==> config.mk <==
export PLATFORM = ihp-sg13g2
export DESIGN_NAME = ws281x_frame_driver
export DESIGN_NICKNAME = d
export VERILOG_FILES = /design/src/rtl/ws281x_pkg.sv /design/src/rtl/ws281x_bit_encoder.sv /design/src/rtl/ws281x_frame_driver.sv
export SDC_FILE = /design/constraint.sdc
export NUM_CORES = 1
export LEC_CHECK = 0
export BUFFER_PORTS_ARGS = -buffer_cell sg13g2_buf_2
export CAP_MARGIN = 0
export CELL_PAD_IN_SITES_DETAIL_PLACEMENT = 2
export CELL_PAD_IN_SITES_GLOBAL_PLACEMENT = 2
export CORE_MARGIN = 24
export CORE_UTILIZATION = 40
export DETAILED_ROUTE_END_ITERATION = 10
export PLACE_DENSITY = 0.8
export SKIP_LAST_GASP = 1
export SYNTH_ARGS = -nofsm -noshare
export SYNTH_HDL_FRONTEND = slang
export SYNTH_SLANG_ARGS = --single-unit
==> constraint.sdc <==
create_clock -name i_clk -period 1.7 [get_ports i_clk]
set_input_delay 0.34 -clock i_clk [delete_from_list [all_inputs] [get_ports i_clk]]
set_output_delay 0.34 -clock i_clk [all_outputs]
set_load 0.02 [all_outputs]
==> src/rtl/ws281x_pkg.sv <==
// Shared state encoding, 20 MHz timing defaults and pixel-width choices
// for the WS281x frame driver.
package ws281x_pkg;
  typedef logic [1:0] state_t;

  localparam state_t ST_IDLE  = 2'd0;
  localparam state_t ST_LOAD  = 2'd1;
  localparam state_t ST_SEND  = 2'd2;
  localparam state_t ST_LATCH = 2'd3;

  localparam int DEF_T_BIT   = 25;
  localparam int DEF_T0H     = 8;
  localparam int DEF_T1H     = 16;
  localparam int DEF_T_LATCH = 1000;

  localparam int PIX_GRB  = 24;
  localparam int PIX_GRBW = 32;

  function automatic bit pix_bits_ok(input int b);
    return (b == PIX_GRB) || (b == PIX_GRBW);
  endfunction
endpackage

==> src/rtl/ws281x_bit_encoder.sv <==
// Bit-period counter and registered DOUT. i_en/i_bit describe the cycle that
// starts at the coming edge, so DOUT is a clean flop output with no lag.
module ws281x_bit_encoder
  import ws281x_pkg::*;
#(
  parameter int T_BIT = DEF_T_BIT,
  parameter int T0H   = DEF_T0H,
  parameter int T1H   = DEF_T1H
) (
  input  logic i_clk,
  input  logic i_reset,
  input  logic i_en,
  input  logic i_bit,
  output logic o_bit_end,
  output logic o_dout
);
  localparam int CW = $clog2(T_BIT);
  localparam logic [CW-1:0] CNT_LAST = CW'(T_BIT - 1);
  localparam logic [CW-1:0] H0 = CW'(T0H);
  localparam logic [CW-1:0] H1 = CW'(T1H);

  logic          r_act;
  logic [CW-1:0] r_cnt;
  logic          r_dout;
  logic [CW-1:0] w_cnt_nxt;

  assign o_bit_end = r_act && (r_cnt == CNT_LAST);
  assign w_cnt_nxt = (!r_act || o_bit_end) ? '0 : r_cnt + CW'(1);
  assign o_dout    = r_dout;

  always_ff @(posedge i_clk) begin
    if (i_reset) begin
      r_act  <= 1'b0;
      r_cnt  <= '0;
      r_dout <= 1'b0;
    end else begin
      r_act  <= i_en;
      r_cnt  <= i_en ? w_cnt_nxt : '0;
      r_dout <= i_en && (w_cnt_nxt < (i_bit ? H1 : H0));
    end
  end
endmodule

==> src/rtl/ws281x_frame_driver.sv <==
// Streams LAST_ADDR+1 pixels from a synchronous-read RAM onto a WS281x chain,
// prefetching the next pixel so bit periods stay back-to-back.
module ws281x_frame_driver
  import ws281x_pkg::*;
#(
  parameter int ADDR_W      = 10,
  parameter int PIX_BITS    = PIX_GRB,
  parameter int RAM_LATENCY = 1,
  parameter int T_BIT       = DEF_T_BIT,
  parameter int T0H         = DEF_T0H,
  parameter int T1H         = DEF_T1H,
  parameter int T_LATCH     = DEF_T_LATCH
) (
  input  logic                i_clk,
  input  logic                i_reset,
  input  logic                i_start,
  input  logic                i_continuous,
  input  logic [ADDR_W-1:0]   i_last_addr,
  output logic [ADDR_W-1:0]   o_ram_addr,
  input  logic [PIX_BITS-1:0] i_ram_data,
  output logic                o_busy,
  output logic                o_frame_done,
  output logic                o_dout
);
  if (!(T0H < T1H && T1H < T_BIT)) begin : g_bad_timing
    $error("ws281x_frame_driver: need T0H < T1H < T_BIT");
  end
  if (!pix_bits_ok(PIX_BITS)) begin : g_bad_pix
    $error("ws281x_frame_driver: PIX_BITS must be 24 or 32");
  end
  if (RAM_LATENCY < 1 || RAM_LATENCY > 4) begin : g_bad_lat
    $error("ws281x_frame_driver: RAM_LATENCY must be 1..4");
  end

  localparam int LW = $clog2(T_LATCH);
  localparam int BW = $clog2(PIX_BITS);
  localparam logic [LW-1:0] LATCH_END = LW'(T_LATCH - 1);
  localparam logic [BW-1:0] BIT_LAST  = BW'(PIX_BITS - 1);
  localparam logic [2:0]    LOAD_END  = 3'(RAM_LATENCY);

  state_t              r_state, w_state_nxt;
  logic [LW-1:0]       r_lat_cnt;
  logic [2:0]          r_load_cnt;
  logic [ADDR_W-1:0]   r_last, r_pix, r_ram_addr, w_new_idx;
  logic [PIX_BITS-1:0] r_shift, r_next, w_shift_nxt;
  logic [BW-1:0]       r_bidx;
  logic [RAM_LATENCY:0] r_pf_vld;
  logic r_had_frame, r_frame_done;
  logic w_bit_end, w_send_bit_end, w_load_done, w_pix_end, w_frame_end;
  logic w_lat_end, w_accept, w_restart, w_new_pix, w_prefetch;

  assign w_send_bit_end = (r_state == ST_SEND) && w_bit_end;
  assign w_load_done    = (r_state == ST_LOAD) && (r_load_cnt == LOAD_END);
  assign w_pix_end      = w_send_bit_end && (r_bidx == BIT_LAST);
  assign w_frame_end    = w_pix_end && (r_pix == r_last);
  assign w_lat_end      = (r_state == ST_LATCH) && (r_lat_cnt == LATCH_END);
  assign w_accept       = (r_state == ST_IDLE) && i_start;
  assign w_restart      = w_lat_end && r_had_frame && i_continuous;
  // Index of the pixel that begins at this edge; the one after it is fetched now.
  assign w_new_pix      = w_load_done || (w_pix_end && !w_frame_end);
  assign w_new_idx      = w_load_done ? '0 : r_pix + ADDR_W'(1);
  assign w_prefetch     = w_new_pix && (w_new_idx != r_last);

  always_comb begin
    w_shift_nxt = r_shift;
    if (w_load_done)         w_shift_nxt = i_ram_data;
    else if (w_pix_end)      w_shift_nxt = r_next;
    else if (w_send_bit_end) w_shift_nxt = {r_shift[PIX_BITS-2:0], 1'b0};
  end

  always_comb begin
    w_state_nxt = r_state;
    case (r_state)
      ST_IDLE: if (i_start)     w_state_nxt = ST_LOAD;
      ST_LOAD: if (w_load_done) w_state_nxt = ST_SEND;
      ST_SEND: if (w_frame_end) w_state_nxt = ST_LATCH;
      default: if (w_lat_end)   w_state_nxt = w_restart ? ST_LOAD : ST_IDLE;
    endcase
  end

  ws281x_bit_encoder #(.T_BIT(T_BIT), .T0H(T0H), .T1H(T1H)) u_enc (
    .i_clk     (i_clk),
    .i_reset   (i_reset),
    .i_en      (w_state_nxt == ST_SEND),
    .i_bit     (w_shift_nxt[PIX_BITS-1]),
    .o_bit_end (w_bit_end),
    .o_dout    (o_dout)
  );

  always_ff @(posedge i_clk) begin
    if (i_reset) begin
      r_state      <= ST_LATCH;
      r_lat_cnt    <= '0;
      r_load_cnt   <= '0;
      r_last       <= '0;
      r_pix        <= '0;
      r_ram_addr   <= '0;
      r_shift      <= '0;
      r_next       <= '0;
      r_bidx       <= '0;
      r_pf_vld     <= '0;
      r_had_frame  <= 1'b0;
      r_frame_done <= 1'b0;
    end else begin
      r_state      <= w_state_nxt;
      r_shift      <= w_shift_nxt;
      r_pf_vld     <= {r_pf_vld[RAM_LATENCY-1:0], w_prefetch};
      r_frame_done <= w_lat_end && r_had_frame;
      r_lat_cnt    <= (r_state == ST_LATCH) ? r_lat_cnt + LW'(1) : '0;
      r_load_cnt   <= (r_state == ST_LOAD) ? r_load_cnt + 3'd1 : '0;
      if (r_pf_vld[RAM_LATENCY]) r_next <= i_ram_data;
      if (w_accept || w_restart) begin
        r_last     <= i_last_addr;
        r_pix      <= '0;
        r_ram_addr <= '0;
      end
      if (w_new_pix && !w_load_done) r_pix <= w_new_idx;
      if (w_prefetch) r_ram_addr <= w_new_idx + ADDR_W'(1);
      if (w_send_bit_end) r_bidx <= w_pix_end ? '0 : r_bidx + BW'(1);
      if (w_frame_end)    r_had_frame <= 1'b1;
      else if (w_lat_end) r_had_frame <= 1'b0;
    end
  end

  assign o_ram_addr   = r_ram_addr;
  assign o_busy       = (r_state != ST_IDLE);
  assign o_frame_done = r_frame_done;
endmodule
Yosys cells after proc, flatten, opt, wreduce, memory -nomap -nowiden

Cells that the tools add are included.

Output and inout port bits: 13
Bits in latches: 0
RAM bits: 0
Memories kept: 0
Word-level logic and storage cells: 82
Register bits after elaboration: 109
Memory bits (read-only): 0

$mul: 0
Equal/unequal tests: 10
Shift operators: 0
Reduce and logical (&&, ||, !) cells: 28
Add/sub/neg operators: 6
Multiplexer cells: 18
Bitwise logic cells: 3
Divide/modulo/power cells: 0
Magnitude comparators: 1

Operator list:

| cell                                                | count |
|---|---|
| 2-to-1 mux 24 bit                                   | 3 |
| 2-to-1 mux 10 bit                                   | 4 |
| adder 10 x 1 -> 10 bit, second input constant       | 3 |
| 2-to-1 mux 5 bit                                    | 3 |
| logical AND 1 bit                                   | 13 |
| adder 5 x 1 -> 5 bit, second input constant         | 2 |
| equality test 10 bit                                | 1 |
| equality test 10 bit, second input constant         | 1 |
| equality test 5 bit, second input constant          | 2 |
| inequality test 10 bit                              | 1 |
| 2-to-1 mux 2 bit                                    | 4 |
| nonzero test 2 bit                                  | 4 |
| equality test 2 bit, second input constant          | 3 |
| one-hot mux 2 bit (3 select lines)                  | 1 |
| OR reduction 2 bit                                  | 3 |
| less-than comparator 5 bit                          | 1 |
| adder 3 x 1 -> 3 bit, second input constant         | 1 |
| equality test 3 x 1 -> 1 bit, second input constant | 1 |
| zero test 1 bit                                     | 3 |
| logical OR 1 bit                                    | 3 |
| 2-to-1 mux 1 bit                                    | 3 |
| NOT 1 bit                                           | 3 |
| nonzero test 3 bit                                  | 1 |
| equality test 2 x 1 -> 1 bit, second input constant | 1 |
| zero test 2 bit                                     | 1 |

Depth between registers and ports, before layout

Gate-level depths: netlist (run 1).

Word-level depth: 10
Depth in mapped cells: 11

By module

From an unflattened synthesis (run 1), not the netlist that was laid out.

Cells, all modules: 667
Area, all modules: 10983.4 µm²

Modules (own cells, without submodules):

| module              | sequential area each (µm²) | cells an instance | times used | area each (µm²) |
|---|---|---|---|---|
| ws281x_frame_driver | 4996.9                     | 633               | 1          | 10373.7 |
| ws281x_bit_encoder  | 342.9                      | 34                | 1          | 609.6 |

Worst setup path after synthesis (run 1)

OpenSTA, ideal clock, no wires.

Path type: register -> register
Start: reg u_enc.r_cnt[0]
End: reg r_ram_addr[0] (netlist: o_ram_addr[0])
Data required time: 1.578 ns
Clock period less this slack: 1.531 ns
Cell stages (with the launch flop): 10
Arrival: 1.409 ns
Setup slack: 0.169 ns
Cell sequence: dfrbpq_1 > or2_1 > nor4_2 > and4_1 > buf_8 > nand2b_2 > buf_4 > a22oi_1 > buf_8 > mux2_1

Longest elaborated chain between the ends: 10
Elaborated cells between the ends (all ways): 11
Those cells by class: eq/ne (1); mux (1); reduce/logical (9)

Ends and longest elaborated chain:

| item                                                    | RTL line                   | RTL |
|---|---|---|
| start, declared                                         | ws281x_bit_encoder.sv:23   | `logic [CW-1:0] r_cnt;` |
| start signal, assigned                                  | ws281x_bit_encoder.sv:38   | `r_cnt <= i_en ? w_cnt_nxt : '0;` |
| equality test 5 bit *                                   | ws281x_bit_encoder.sv:27   | `assign o_bit_end = r_act && (r_cnt == CNT_LAST);` |
| logical AND 1 bit *                                     | ws281x_bit_encoder.sv:27   |  |
| logical AND 1 bit *                                     | ws281x_frame_driver.sv:52  | `assign w_send_bit_end = (r_state == ST_SEND) && w_bit_end;` |
| logical AND 1 bit *                                     | ws281x_frame_driver.sv:54  | `assign w_pix_end = w_send_bit_end && (r_bidx == BIT_LAST);` |
| logical AND 1 bit                                       | ws281x_frame_driver.sv:55  | `assign w_frame_end = w_pix_end && (r_pix == r_last);` |
| zero test 1 bit                                         | ws281x_frame_driver.sv:60  | `assign w_new_pix = w_load_done \|\| (w_pix_end && !w_frame_end);` |
| logical AND 1 bit *                                     | ws281x_frame_driver.sv:60  |  |
| logical OR 1 bit *                                      | ws281x_frame_driver.sv:60  |  |
| logical AND 1 bit *                                     | ws281x_frame_driver.sv:62  | `assign w_prefetch = w_new_pix && (w_new_idx != r_last);` |
| 2-to-1 mux 10 bit or nonzero test 2 bit (tied branches) | -                          |  |
| end signal, assigned                                    | ws281x_frame_driver.sv:118 | `if (w_prefetch) r_ram_addr <= w_new_idx + ADDR_W'(1);` |
| end, declared                                           | ws281x_frame_driver.sv:44  | `logic [ADDR_W-1:0] r_last, r_pix, r_ram_addr, w_new_idx;` |

Every way passes the cells marked *; elsewhere a longest branch is shown, timed or not.
A chain may end at the register's enable or synchronous reset.

Worst setup path in the final report (run 1)

Start: reg r_pix[3]
End: reg r_ram_addr[6] (netlist: o_ram_addr[6])

Longest elaborated chain between the ends: 7
Elaborated cells between the ends (all ways): 12
Those cells by class: add/sub (2); eq/ne (2); mux (2); reduce/logical (6)

Ends and longest elaborated chain:

| item                                                           | RTL line                   | RTL |
|---|---|---|
| start, declared                                                | ws281x_frame_driver.sv:44  |  |
| start signal, assigned                                         | ws281x_frame_driver.sv:117 | `if (w_new_pix && !w_load_done) r_pix <= w_new_idx;` |
| branches (longest 7 deep; another with adder 10 x 1 -> 10 bit) | -                          |  |

Several ways; the timed one is not identified.

==> summary.txt, run 1 <==
Die ar.: 0.0451 mm^2
critical path's slowest cell: dfrbpq_2
crit path cell chain: nand4_1 > buf_2 > buf_1 > o21ai_1 > o21ai_1 > a221oi_1 > a22oi_1 > a22oi_1 > buf_2 > buf_8 > mux2_1
reg2reg path depth: 11
H-tree depth: 4
critical path capture point type: flop
chip width: 212 um
failing checks: fanout limit
fmax: 598 MHz
root buffer cell: buf_8
FF+latch count, synth: 109
clock sink total: 109
P_leak: 854 nW
ANT nets after route: 0
result of the run: finished with violations
clock latency on the worst-skew pair: 0.31 ns
Ant. Diodes: 0
WS Path Type: reg -> reg
pin count of the biggest net entering global routing: 17
initial DRC count: 278
TritonCTS Buffers: 17
Final Worst Setup Slack: 0.0273 ns
VDD IR max: 6.54 mV
IO Pins: 51
Metal2 Routed Length: 15000 um
final setup TNS: 0 ns
GRT Total Usage: 7.48%
CORE AREA: 0.0261 mm^2
Metal4 WL: 1120 um
remaining global-route overflow: 0
post-route clock period utilization: 98.4%
gate count after technology mapping: 666
drt pass-1 iters: 4
Pins Over Slew Limit: 0
power per cell area: 437 mW/mm^2
DR vias: 5356
global-route wire length before repair: 39000 um
gp weighted congestion: 0.516
Syn Area/Cell: 16.2 um^2
CP max FO: 8
initial antenna violation count: 0
Worst-path clk slew: 0.03 ns
P&R area growth vs syn: 21.9%
worst slack, placed: -0.102 ns
crit path DAT: 1.86 ns
fillers: 1653
Avg WL per Cell: 29.4 um
vias in the first global route: 5695
MaxCap Viol Count: 0
Tap Count: 0
max-fanout violation count: 1
hpwl dp: 18800 um
Synth Cell Area: 0.0108 mm^2
Total Power: 5.75 mW
clock tree buffer depth: 2
sequential-to-total area share from yosys stat: 49.5%
drt drc: 0
Clock Skew: 0.00656 ns
share of cells above drive strength 1: 13.6%
worst hold stages: 3
DR vias/cell: 6.07
number of I/O port buffers: 50
Routed WL: 25900 um
minimum clock period: 1.67 ns
Fin. Hold Viols: 0
RSZ-0062 raised after global routing: true
Hold WC Path Type: in -> reg
Site Rows: 42
Relative slew margins: 90.2%
Unique masters post-synth: 34
critical path startpoint category: flop
nets: 919
Initial Util: 41.4%
final core occ: 50.5%
Main synth FF type: dfrbpq_1
WP data required: 1.89 ns
slowest stage delay, CP: 0.23 ns
TritonCTS clock tree: built
Synth Warn #: 1
die height: 212 um
routed length on Metal3: 9770 um
Final setup viols: 0
Worst-Margin Slew: 0.246 ns
metrics by stage:
stage | instances | hold WS, ns | cell area, um^2
after floorplan | 774 | 0.246 | 11600
final | 882 | 0.214 | 13200
after global placement | 842 | 0.258 | 12100
after global routing | 882 | 0.184 | 13200
after CTS | 868 | 0.190 | 13000
after detailed placement | 842 | 0.262 | 12100
final cells by class:
cell class / count / area, um^2 / share of cell area [%]
clock inverters: 3 / 16.3 / 0.124
multi-input cells: 463 / 4760 / 36.2
tie cells: 109 / 791 / 6.01
repair buffers: 145 / 1290 / 9.82
inverters: 36 / 196 / 1.49
flip-flops and latches: 109 / 5350 / 40.7
clock buffers: 17 / 749 / 5.70
cells by family (layout without fill, tap and decap cells):
kind of cell | Yosys count | after routing | share of synthesized area (%)
AND/OR/NAND/NOR | 275 | 275 | 22.2
flip-flops | 109 | 109 | 49.5
buffers and inverters | 93 | 201 | 6.61
AO/OA/AOI/OAI | 133 | 133 | 13.8
XOR/XNOR | 42 | 42 | 5.65
multiplexers | 13 | 13 | 2.19
other | 1 | 109 | 0.0673
synth_stat cells (all sizes together) (3+ instances only):
cell	count	area, um^2
nor2	47	348
mux2	13	236
inv	36	196
a22oi	6	65.1
a21o	4	50.8
nand2b	38	356
xnor2	28	406
and3	4	50.8
buf	57	517
nor4	8	109
o21ai	20	181
xor2	14	203
and2	16	145
a221oi	47	682
dfrbpq	109	5340
nor3	11	107
a21oi	56	508
nand2	93	675
nand4	16	174
nor2b	7	63.5
and4	3	43.5
or3	5	63.5
or2	9	81.6
nand3	14	127
cells in the final DEF (no fill, tap or decap), types with 7 or more instances in the layout:
cell type  netlist  routed
nor2_1          45      45
nand2_1         93      93
nand2b_1        36      36
o21ai_1         20      20
buf_16           0      16
tiehi            1     109
and2_1          16      16
nand3_1         14      14
a221oi_1        47      47
buf_1           39      62
dfrbpq_1       109     102
buf_2           10      75
dfrbpq_2         0       7
mux2_1          13      13
xor2_1          14      14
a21oi_1         56      56
nor3_1          10      10
or2_1            9       9
inv_1           36      39
nand4_1         16      16
xnor2_1         28      28
registers in the layout, indices dropped and copies added (netlist names):
name / cells
r_next: 24
r_shift: 24
o_ram_addr: 10
r_last: 10
r_lat_cnt: 10
r_pix: 10
r_bidx: 5
u_enc.r_cnt: 5
r_load_cnt: 3
r_pf_vld: 2
r_state: 2
o_frame_done: 1
r_had_frame: 1
u_enc.o_dout: 1
u_enc.r_act: 1
power by group:
part	total (mW)	internal [mW]	switching, mW
clock network	2.17	1.42	0.753
logic	0.106	0.0300	0.0759
registers	3.47	3.47	0.00408
total	5.75	4.92	0.833
worst max-delay path, delay by kind of cell (launching register included):
kind / cells / cell delay, ns
compound gates: 5 / 0.61
buf+inv: 4 / 0.44
flops: 1 / 0.23
mux: 1 / 0.16
simple gates: 1 / 0.12
per-layer routing:
metal   up-vias  share of wire, %  track usage [%]
Metal1     2702                 -                -
Metal2     2504                58             20.5
Metal3      150                38             10.3
Metal4        0               4.3            0.322
Metal5        -                 0                0
timing repair:
item                                    4_1_cts  5_1_grt
hold buffers                                  0        0
endpoints found under the setup margin       14       40
gates resized for setup                       8       24
pin swaps                                     4       13
setup buffers                                 6       15
worst paths after layout:
kind                  start             to  slack, ns
min reg2reg     r_pf_vld[0]    r_pf_vld[1]       0.26
min          i_last_addr[5]      r_last[5]       0.21
max                r_pix[3]  o_ram_addr[6]       0.03
max reg2reg        r_pix[3]  o_ram_addr[6]       0.03
(Power assumes the default switching activity.)
==> inputs of run 2 (changes only) <==
--- a/config.mk
+++ b/config.mk
@@ -10,10 +10,11 @@
 export CELL_PAD_IN_SITES_DETAIL_PLACEMENT = 2
 export CELL_PAD_IN_SITES_GLOBAL_PLACEMENT = 2
 export CORE_MARGIN = 24
-export CORE_UTILIZATION = 40
+export CORE_UTILIZATION = 41
 export DETAILED_ROUTE_END_ITERATION = 10
-export PLACE_DENSITY = 0.8
+export PLACE_DENSITY = 0.81
 export SKIP_LAST_GASP = 1
 export SYNTH_ARGS = -nofsm -noshare
 export SYNTH_HDL_FRONTEND = slang
+export SYNTH_HIERARCHICAL = 1
 export SYNTH_SLANG_ARGS = --single-unit
==> summary.txt, run 2 <==
result of the run: finished with violations
failing checks: fanout limit, setup timing
Post-synth top cells: dfrbpq_1, a21oi_1, nand2_1
TritonCTS Buffers: 17
P&R area growth vs syn: 22.7%
clock latency on the worst-skew pair: 0.30 ns
post-synthesis simple-gate area fraction: 21.5%
Hold WC Path Type: in -> reg
number of I/O port buffers: 50
root buffer cell: buf_8
CTS Hold Bufs: 0
MaxCap Viol Count: 0
nets: 935
Synth Warn #: 4
vias in the first global route: 5671
gp weighted congestion: 0.500
routed length on Metal3: 10000 um
Unique masters post-synth: 37
Metal4 WL: 482 um
Clk pwr share: 37.7%
P_leak: 827 nW
critical path's slowest cell: dfrbpq_2
Pins Over Slew Limit: 0
gate count after technology mapping: 667
P_sw: 0.836 mW
internal power: 4.92 mW
Die ar.: 0.0448 mm^2
Net Sw Frac: 14.5%
worst slack, placed: -0.160 ns
fmax: 578 MHz
IO Pins: 51
Clock Skew: 0.00476 ns
reg-to-reg startpoint: r_pix[1]
drt drc: 0
most common cell after layout, fill and taps aside: tiehi
pin count of the biggest net entering global routing: 17
Synth Cell Area: 0.0110 mm^2
Relative slew margins: 89.4%
drt pass-1 iters: 4
Site Rows: 42
Final Worst Setup Slack: -0.0292 ns
Total Power: 5.75 mW
critical path startpoint category: flop
clock sink total: 109
DR vias: 5207
die height: 212 um
CP max FO: 8
crit path cell chain: nand3_1 > buf_4 > nor3_2 > buf_2 > buf_1 > buf_1 > and2_1 > or4_1 > o21ai_1 > nand4_1 > o21ai_1 > buf_2 > buf_8 > mux2_1
RSZ-0062 raised after global routing: true
GRT Total Usage: 7.53%
slowest stage delay, CP: 0.19 ns
H-tree depth: 4
DR vias/cell: 5.80
ANT nets after route: 0
WS Path Type: reg -> reg
minimum clock period: 1.73 ns
TritonCTS clock tree: built
Main synth FF type: dfrbpq_1
Placed Area: 0.0125 mm^2
clock tree buffer depth: 2
Logic pwr share: 1.9%
Critical Path Source: r_pix[1]
initial DRC count: 227
max-fanout violation count: 1
Tap Count: 0
hpwl dp: 19400 um
sequential-to-total area share from yosys stat: 48.6%
Largest delay share family, worst path: buffers and inverters
Final setup viols: 10
global-route wire length before repair: 39400 um
Initial Util: 42.3%
post-route clock period utilization: 102%
Worst-path clk slew: 0.03 ns
Metal2 Routed Length: 14800 um
Avg WL per Cell: 28.2 um
initial antenna violation count: 0
crit path DAT: 1.91 ns
Fin. Hold Viols: 0
post-synth top area cell: dfrbpq_1
post-route cell area: 0.0135 mm^2
remaining global-route overflow: 0
final setup TNS: -0.215 ns
share of the synthesized area in the top cell type: 48.6%
CORE AREA: 0.0260 mm^2
largest family of logic cells by synthesized area: simple AND/OR/NAND/NOR gates
chip width: 212 um
Hold Startpoint: i_ram_data[10]
WHS: 0.226 ns
sequential share of power: 60.4%
post-synthesis mux area share: 7.10%
VDD IR max: 9.52 mV
Synth area leaders: dfrbpq_1, mux2_1, a21oi_1
WP buf/inv: 6
XOR/XNOR Fraction of Synth Area: 5.15%
most frequent cells in the layout: tiehi, dfrbpq_1, buf_1, a21oi_1, buf_2
share of cells above drive strength 1: 13.6%
WP data required: 1.88 ns
fillers: 1653
Largest regs: r_next (24), r_shift (24)
cell with the most instances after synthesis: dfrbpq_1
compound-gate portion of the synthesized area: 11.5%
critical path capture point type: flop
Worst-Margin Slew: 0.267 ns
Ant. Diodes: 0
FF+latch count, synth: 109
power per cell area: 427 mW/mm^2
Routed WL: 25300 um
Syn Area/Cell: 16.5 um^2
## run 2: logic make-up (layout without fill, tap and decap cells)
kind of cell | after synthesis | count (layout)
AND/OR/NAND/NOR | 266 | 266
AO/OA/AOI/OAI | 130 | 130
flip-flops | 109 | 109
buffers and inverters | 78 | 202
multiplexers | 43 | 43
XOR/XNOR | 39 | 39
other | 2 | 109
## run 2: final cells by class
type / instances / area, um^2 / area share, %
multi-input combinational: 478 / 5000 / 37.1
inverter: 16 / 87.1 / 0.646
clock inverter: 3 / 16.3 / 0.121
clock buffer: 17 / 749 / 5.56
sequential: 109 / 5350 / 39.7
tie: 109 / 791 / 5.87
timing repair buffer: 166 / 1480 / 11.0
## run 2: what timing repair did
item | CTS | global route
endpoints found under the hold margin | 0 | 0
pin swaps | 5 | 16
setup endpoints to repair | 27 | 44
resized for setup | 10 | 22
setup buffers | 4 | 11
cloned | 0 | 0
## run 2: worst paths after layout
check | end | slack [ns] | depth (start not counted)
worst max-delay path | o_ram_addr[1] | -0.03 | 14
worst min-delay path | r_next[10] | 0.23 | 3
worst max register to register | o_ram_addr[1] | -0.03 | 14
worst min register to register | r_pf_vld[1] | 0.27 | 1
## run 2: power groups by stage
stage               clock, mW  sequential (mW)  combinational [mW]
finish                   2.17             3.47               0.109
global route             2.30             3.47               0.125
CTS                      2.21             3.47               0.104
detailed placement          0             3.51               0.103
global placement            0             3.51              0.0993
floorplan                   0             3.51              0.0496
## run 2: through the flow
step           instances  util (%)
3_5_place_dp         863      48.0
6_report             898      51.9
5_1_grt              898      51.9
3_3_place_gp         863      48.0
4_1_cts              887      51.2
2_1_floorplan        774         -
## run 2: worst min-delay path: stages
cell and delay [ns]:
buf_2 0.06, nand2_1 0.04, a21oi_1 0.05
## run 2: per-layer routing
layer	global-route usage, %	vias up	share of wire [%]
Metal1	-	2698	-
Metal2	20.3	2426	59
Metal3	10.8	81	40
Metal4	0.0684	2	1.9
Metal5	0	-	0.016
==> inputs of run 3 (changes only) <==
--- a/config.mk
+++ b/config.mk
@@ -9,6 +9,7 @@
 export CAP_MARGIN = 0
 export CELL_PAD_IN_SITES_DETAIL_PLACEMENT = 2
 export CELL_PAD_IN_SITES_GLOBAL_PLACEMENT = 2
+export CORE_ASPECT_RATIO = 2
 export CORE_MARGIN = 24
 export CORE_UTILIZATION = 41
 export DETAILED_ROUTE_END_ITERATION = 10
==> summary.txt, run 3 (synthesis gave the netlist of run 2 again) <==
GRT Total Usage: 7.89%
power per cell area: 429 mW/mm^2
VDD IR max: 8.05 mV
CORE AREA: 0.0262 mm^2
Tap Count: 0
most used cell, CP: buf_4
CP max FO: 8
MaxCap Viol Count: 0
root buffer cell: buf_8
nets: 928
chip width: 164 um
clock tree buffer depth: 2
worst slack, placed: -0.120 ns
clock latency on the worst-skew pair: 0.30 ns
critical path's slowest cell: dfrbpq_1
Largest regs: r_next (24), r_shift (24)
RSZ-0062 raised after global routing: true
share of cells above drive strength 1: 14.6%
gp weighted congestion: 0.468
P&R area growth vs syn: 22.6%
DR vias: 5341
critical path startpoint category: flop
Metal4 WL: 1030 um
ANT nets after route: 0
slowest stage delay, CP: 0.21 ns
vias in the first global route: 5592
Worst-Margin Slew: 0.355 ns
crit path cell chain: nand3_1 > buf_4 > buf_4 > xor2_1 > or3_1 > nand4_1 > nor3_2 > nand4_1 > o21ai_1 > buf_4 > mux2_1
final core occ: 51.3%
TritonCTS clock tree: built
most common cell after layout, fill and taps aside: tiehi
Final setup viols: 11
remaining global-route overflow: 0
initial antenna violation count: 0
TritonCTS Buffers: 17
Relative slew margins: 85.8%
Die ar.: 0.0458 mm^2
Routed WL: 26400 um
drt pass-1 iters: 4
critical path capture point type: flop
Ant. Diodes: 0
post-route clock period utilization: 105%
Placed Area: 0.0124 mm^2
WP data required: 1.88 ns
number of I/O port buffers: 50
Clock Skew: 0.00502 ns
Fin. Hold Viols: 0
P_leak: 843 nW
Metal2 Routed Length: 16500 um
pin count of the biggest net entering global routing: 17
WS Path Type: reg -> reg
drt drc: 0
most frequent cells in the layout: tiehi, dfrbpq_1, buf_2, buf_1, a21oi_1
Initial Util: 41.9%
global-route wire length before repair: 40400 um
DR vias/cell: 5.99
failing checks: fanout limit, setup timing
Worst-path clk slew: 0.03 ns
Site Rows: 60
H-tree depth: 4
minimum clock period: 1.78 ns
Avg WL per Cell: 29.7 um
final setup TNS: -0.706 ns
routed length on Metal3: 8910 um
crit path DAT: 1.96 ns
IO Pins: 51
Pins Over Slew Limit: 0
hpwl dp: 20100 um
initial DRC count: 274
post-route cell area: 0.0135 mm^2
Final Worst Setup Slack: -0.0793 ns
fmax: 562 MHz
result of the run: finished with violations
max-fanout violation count: 1
Hold WC Path Type: in -> reg
die height: 279 um
clock sink total: 109
run 3: through the flow:
stage | cells | hold WS [ns] | power [mW]
global placement | 855 | 0.255 | 3.61
global route | 891 | 0.208 | 5.92
detailed placement | 855 | 0.259 | 3.61
finish | 891 | 0.229 | 5.77
CTS | 881 | 0.209 | 5.81
floorplan | 774 | 0.246 | 3.56
run 3: power breakdown:
part           internal, mW  switching [mW]  total [mW]
clock network          1.41           0.773        2.19
logic                0.0336          0.0765       0.110
registers              3.47         0.00320        3.47
total                  4.92           0.852        5.77
run 3: what timing repair did:
action / CTS / global route
hold buffers: 0 / 0
setup endpoints to repair: 39 / 48
resized for setup: 13 / 34
endpoints found under the hold margin: 0 / 0
setup buffers: 6 / 10
pin swaps: 5 / 11
run 3: layout make-up:
class	count	area, um^2
tie cells	109	791
inverters	16	87.1
repair buffers	159	1440
clock buffers	17	749
flip-flops and latches	109	5350
fillers	1688	12800
multi-input cells	478	5040
clock inverters	3	16.3
run 3: path summary, 6_finish.rpt:
kind            startpoint             to  slack [ns]  depth (start not counted)
max               r_pix[1]  o_ram_addr[2]       -0.08                         11
min          i_ram_data[8]      r_next[8]        0.23                          3
min reg2reg    r_pf_vld[0]    r_pf_vld[1]        0.26                          1
max reg2reg       r_pix[1]  o_ram_addr[2]       -0.08                         11
run 3: critical path: cells and delay by family (launching register included):
kind                      cells  cell delay [ns]
AOI/OAI and AO/OA             1             0.16
xor gates and xnor gates      1             0.14
buffers and inverters         3             0.35
DFF                           1             0.21
muxes                         1             0.17
and+or+nand+nor               5             0.63
run 3: layer usage:
layer	vias up	global-route usage (%)	part of all wire [%]
Metal1	2689	-	-
Metal2	2517	23.3	62
Metal3	135	9.43	34
Metal4	0	0.423	3.9
Metal5	-	0	0
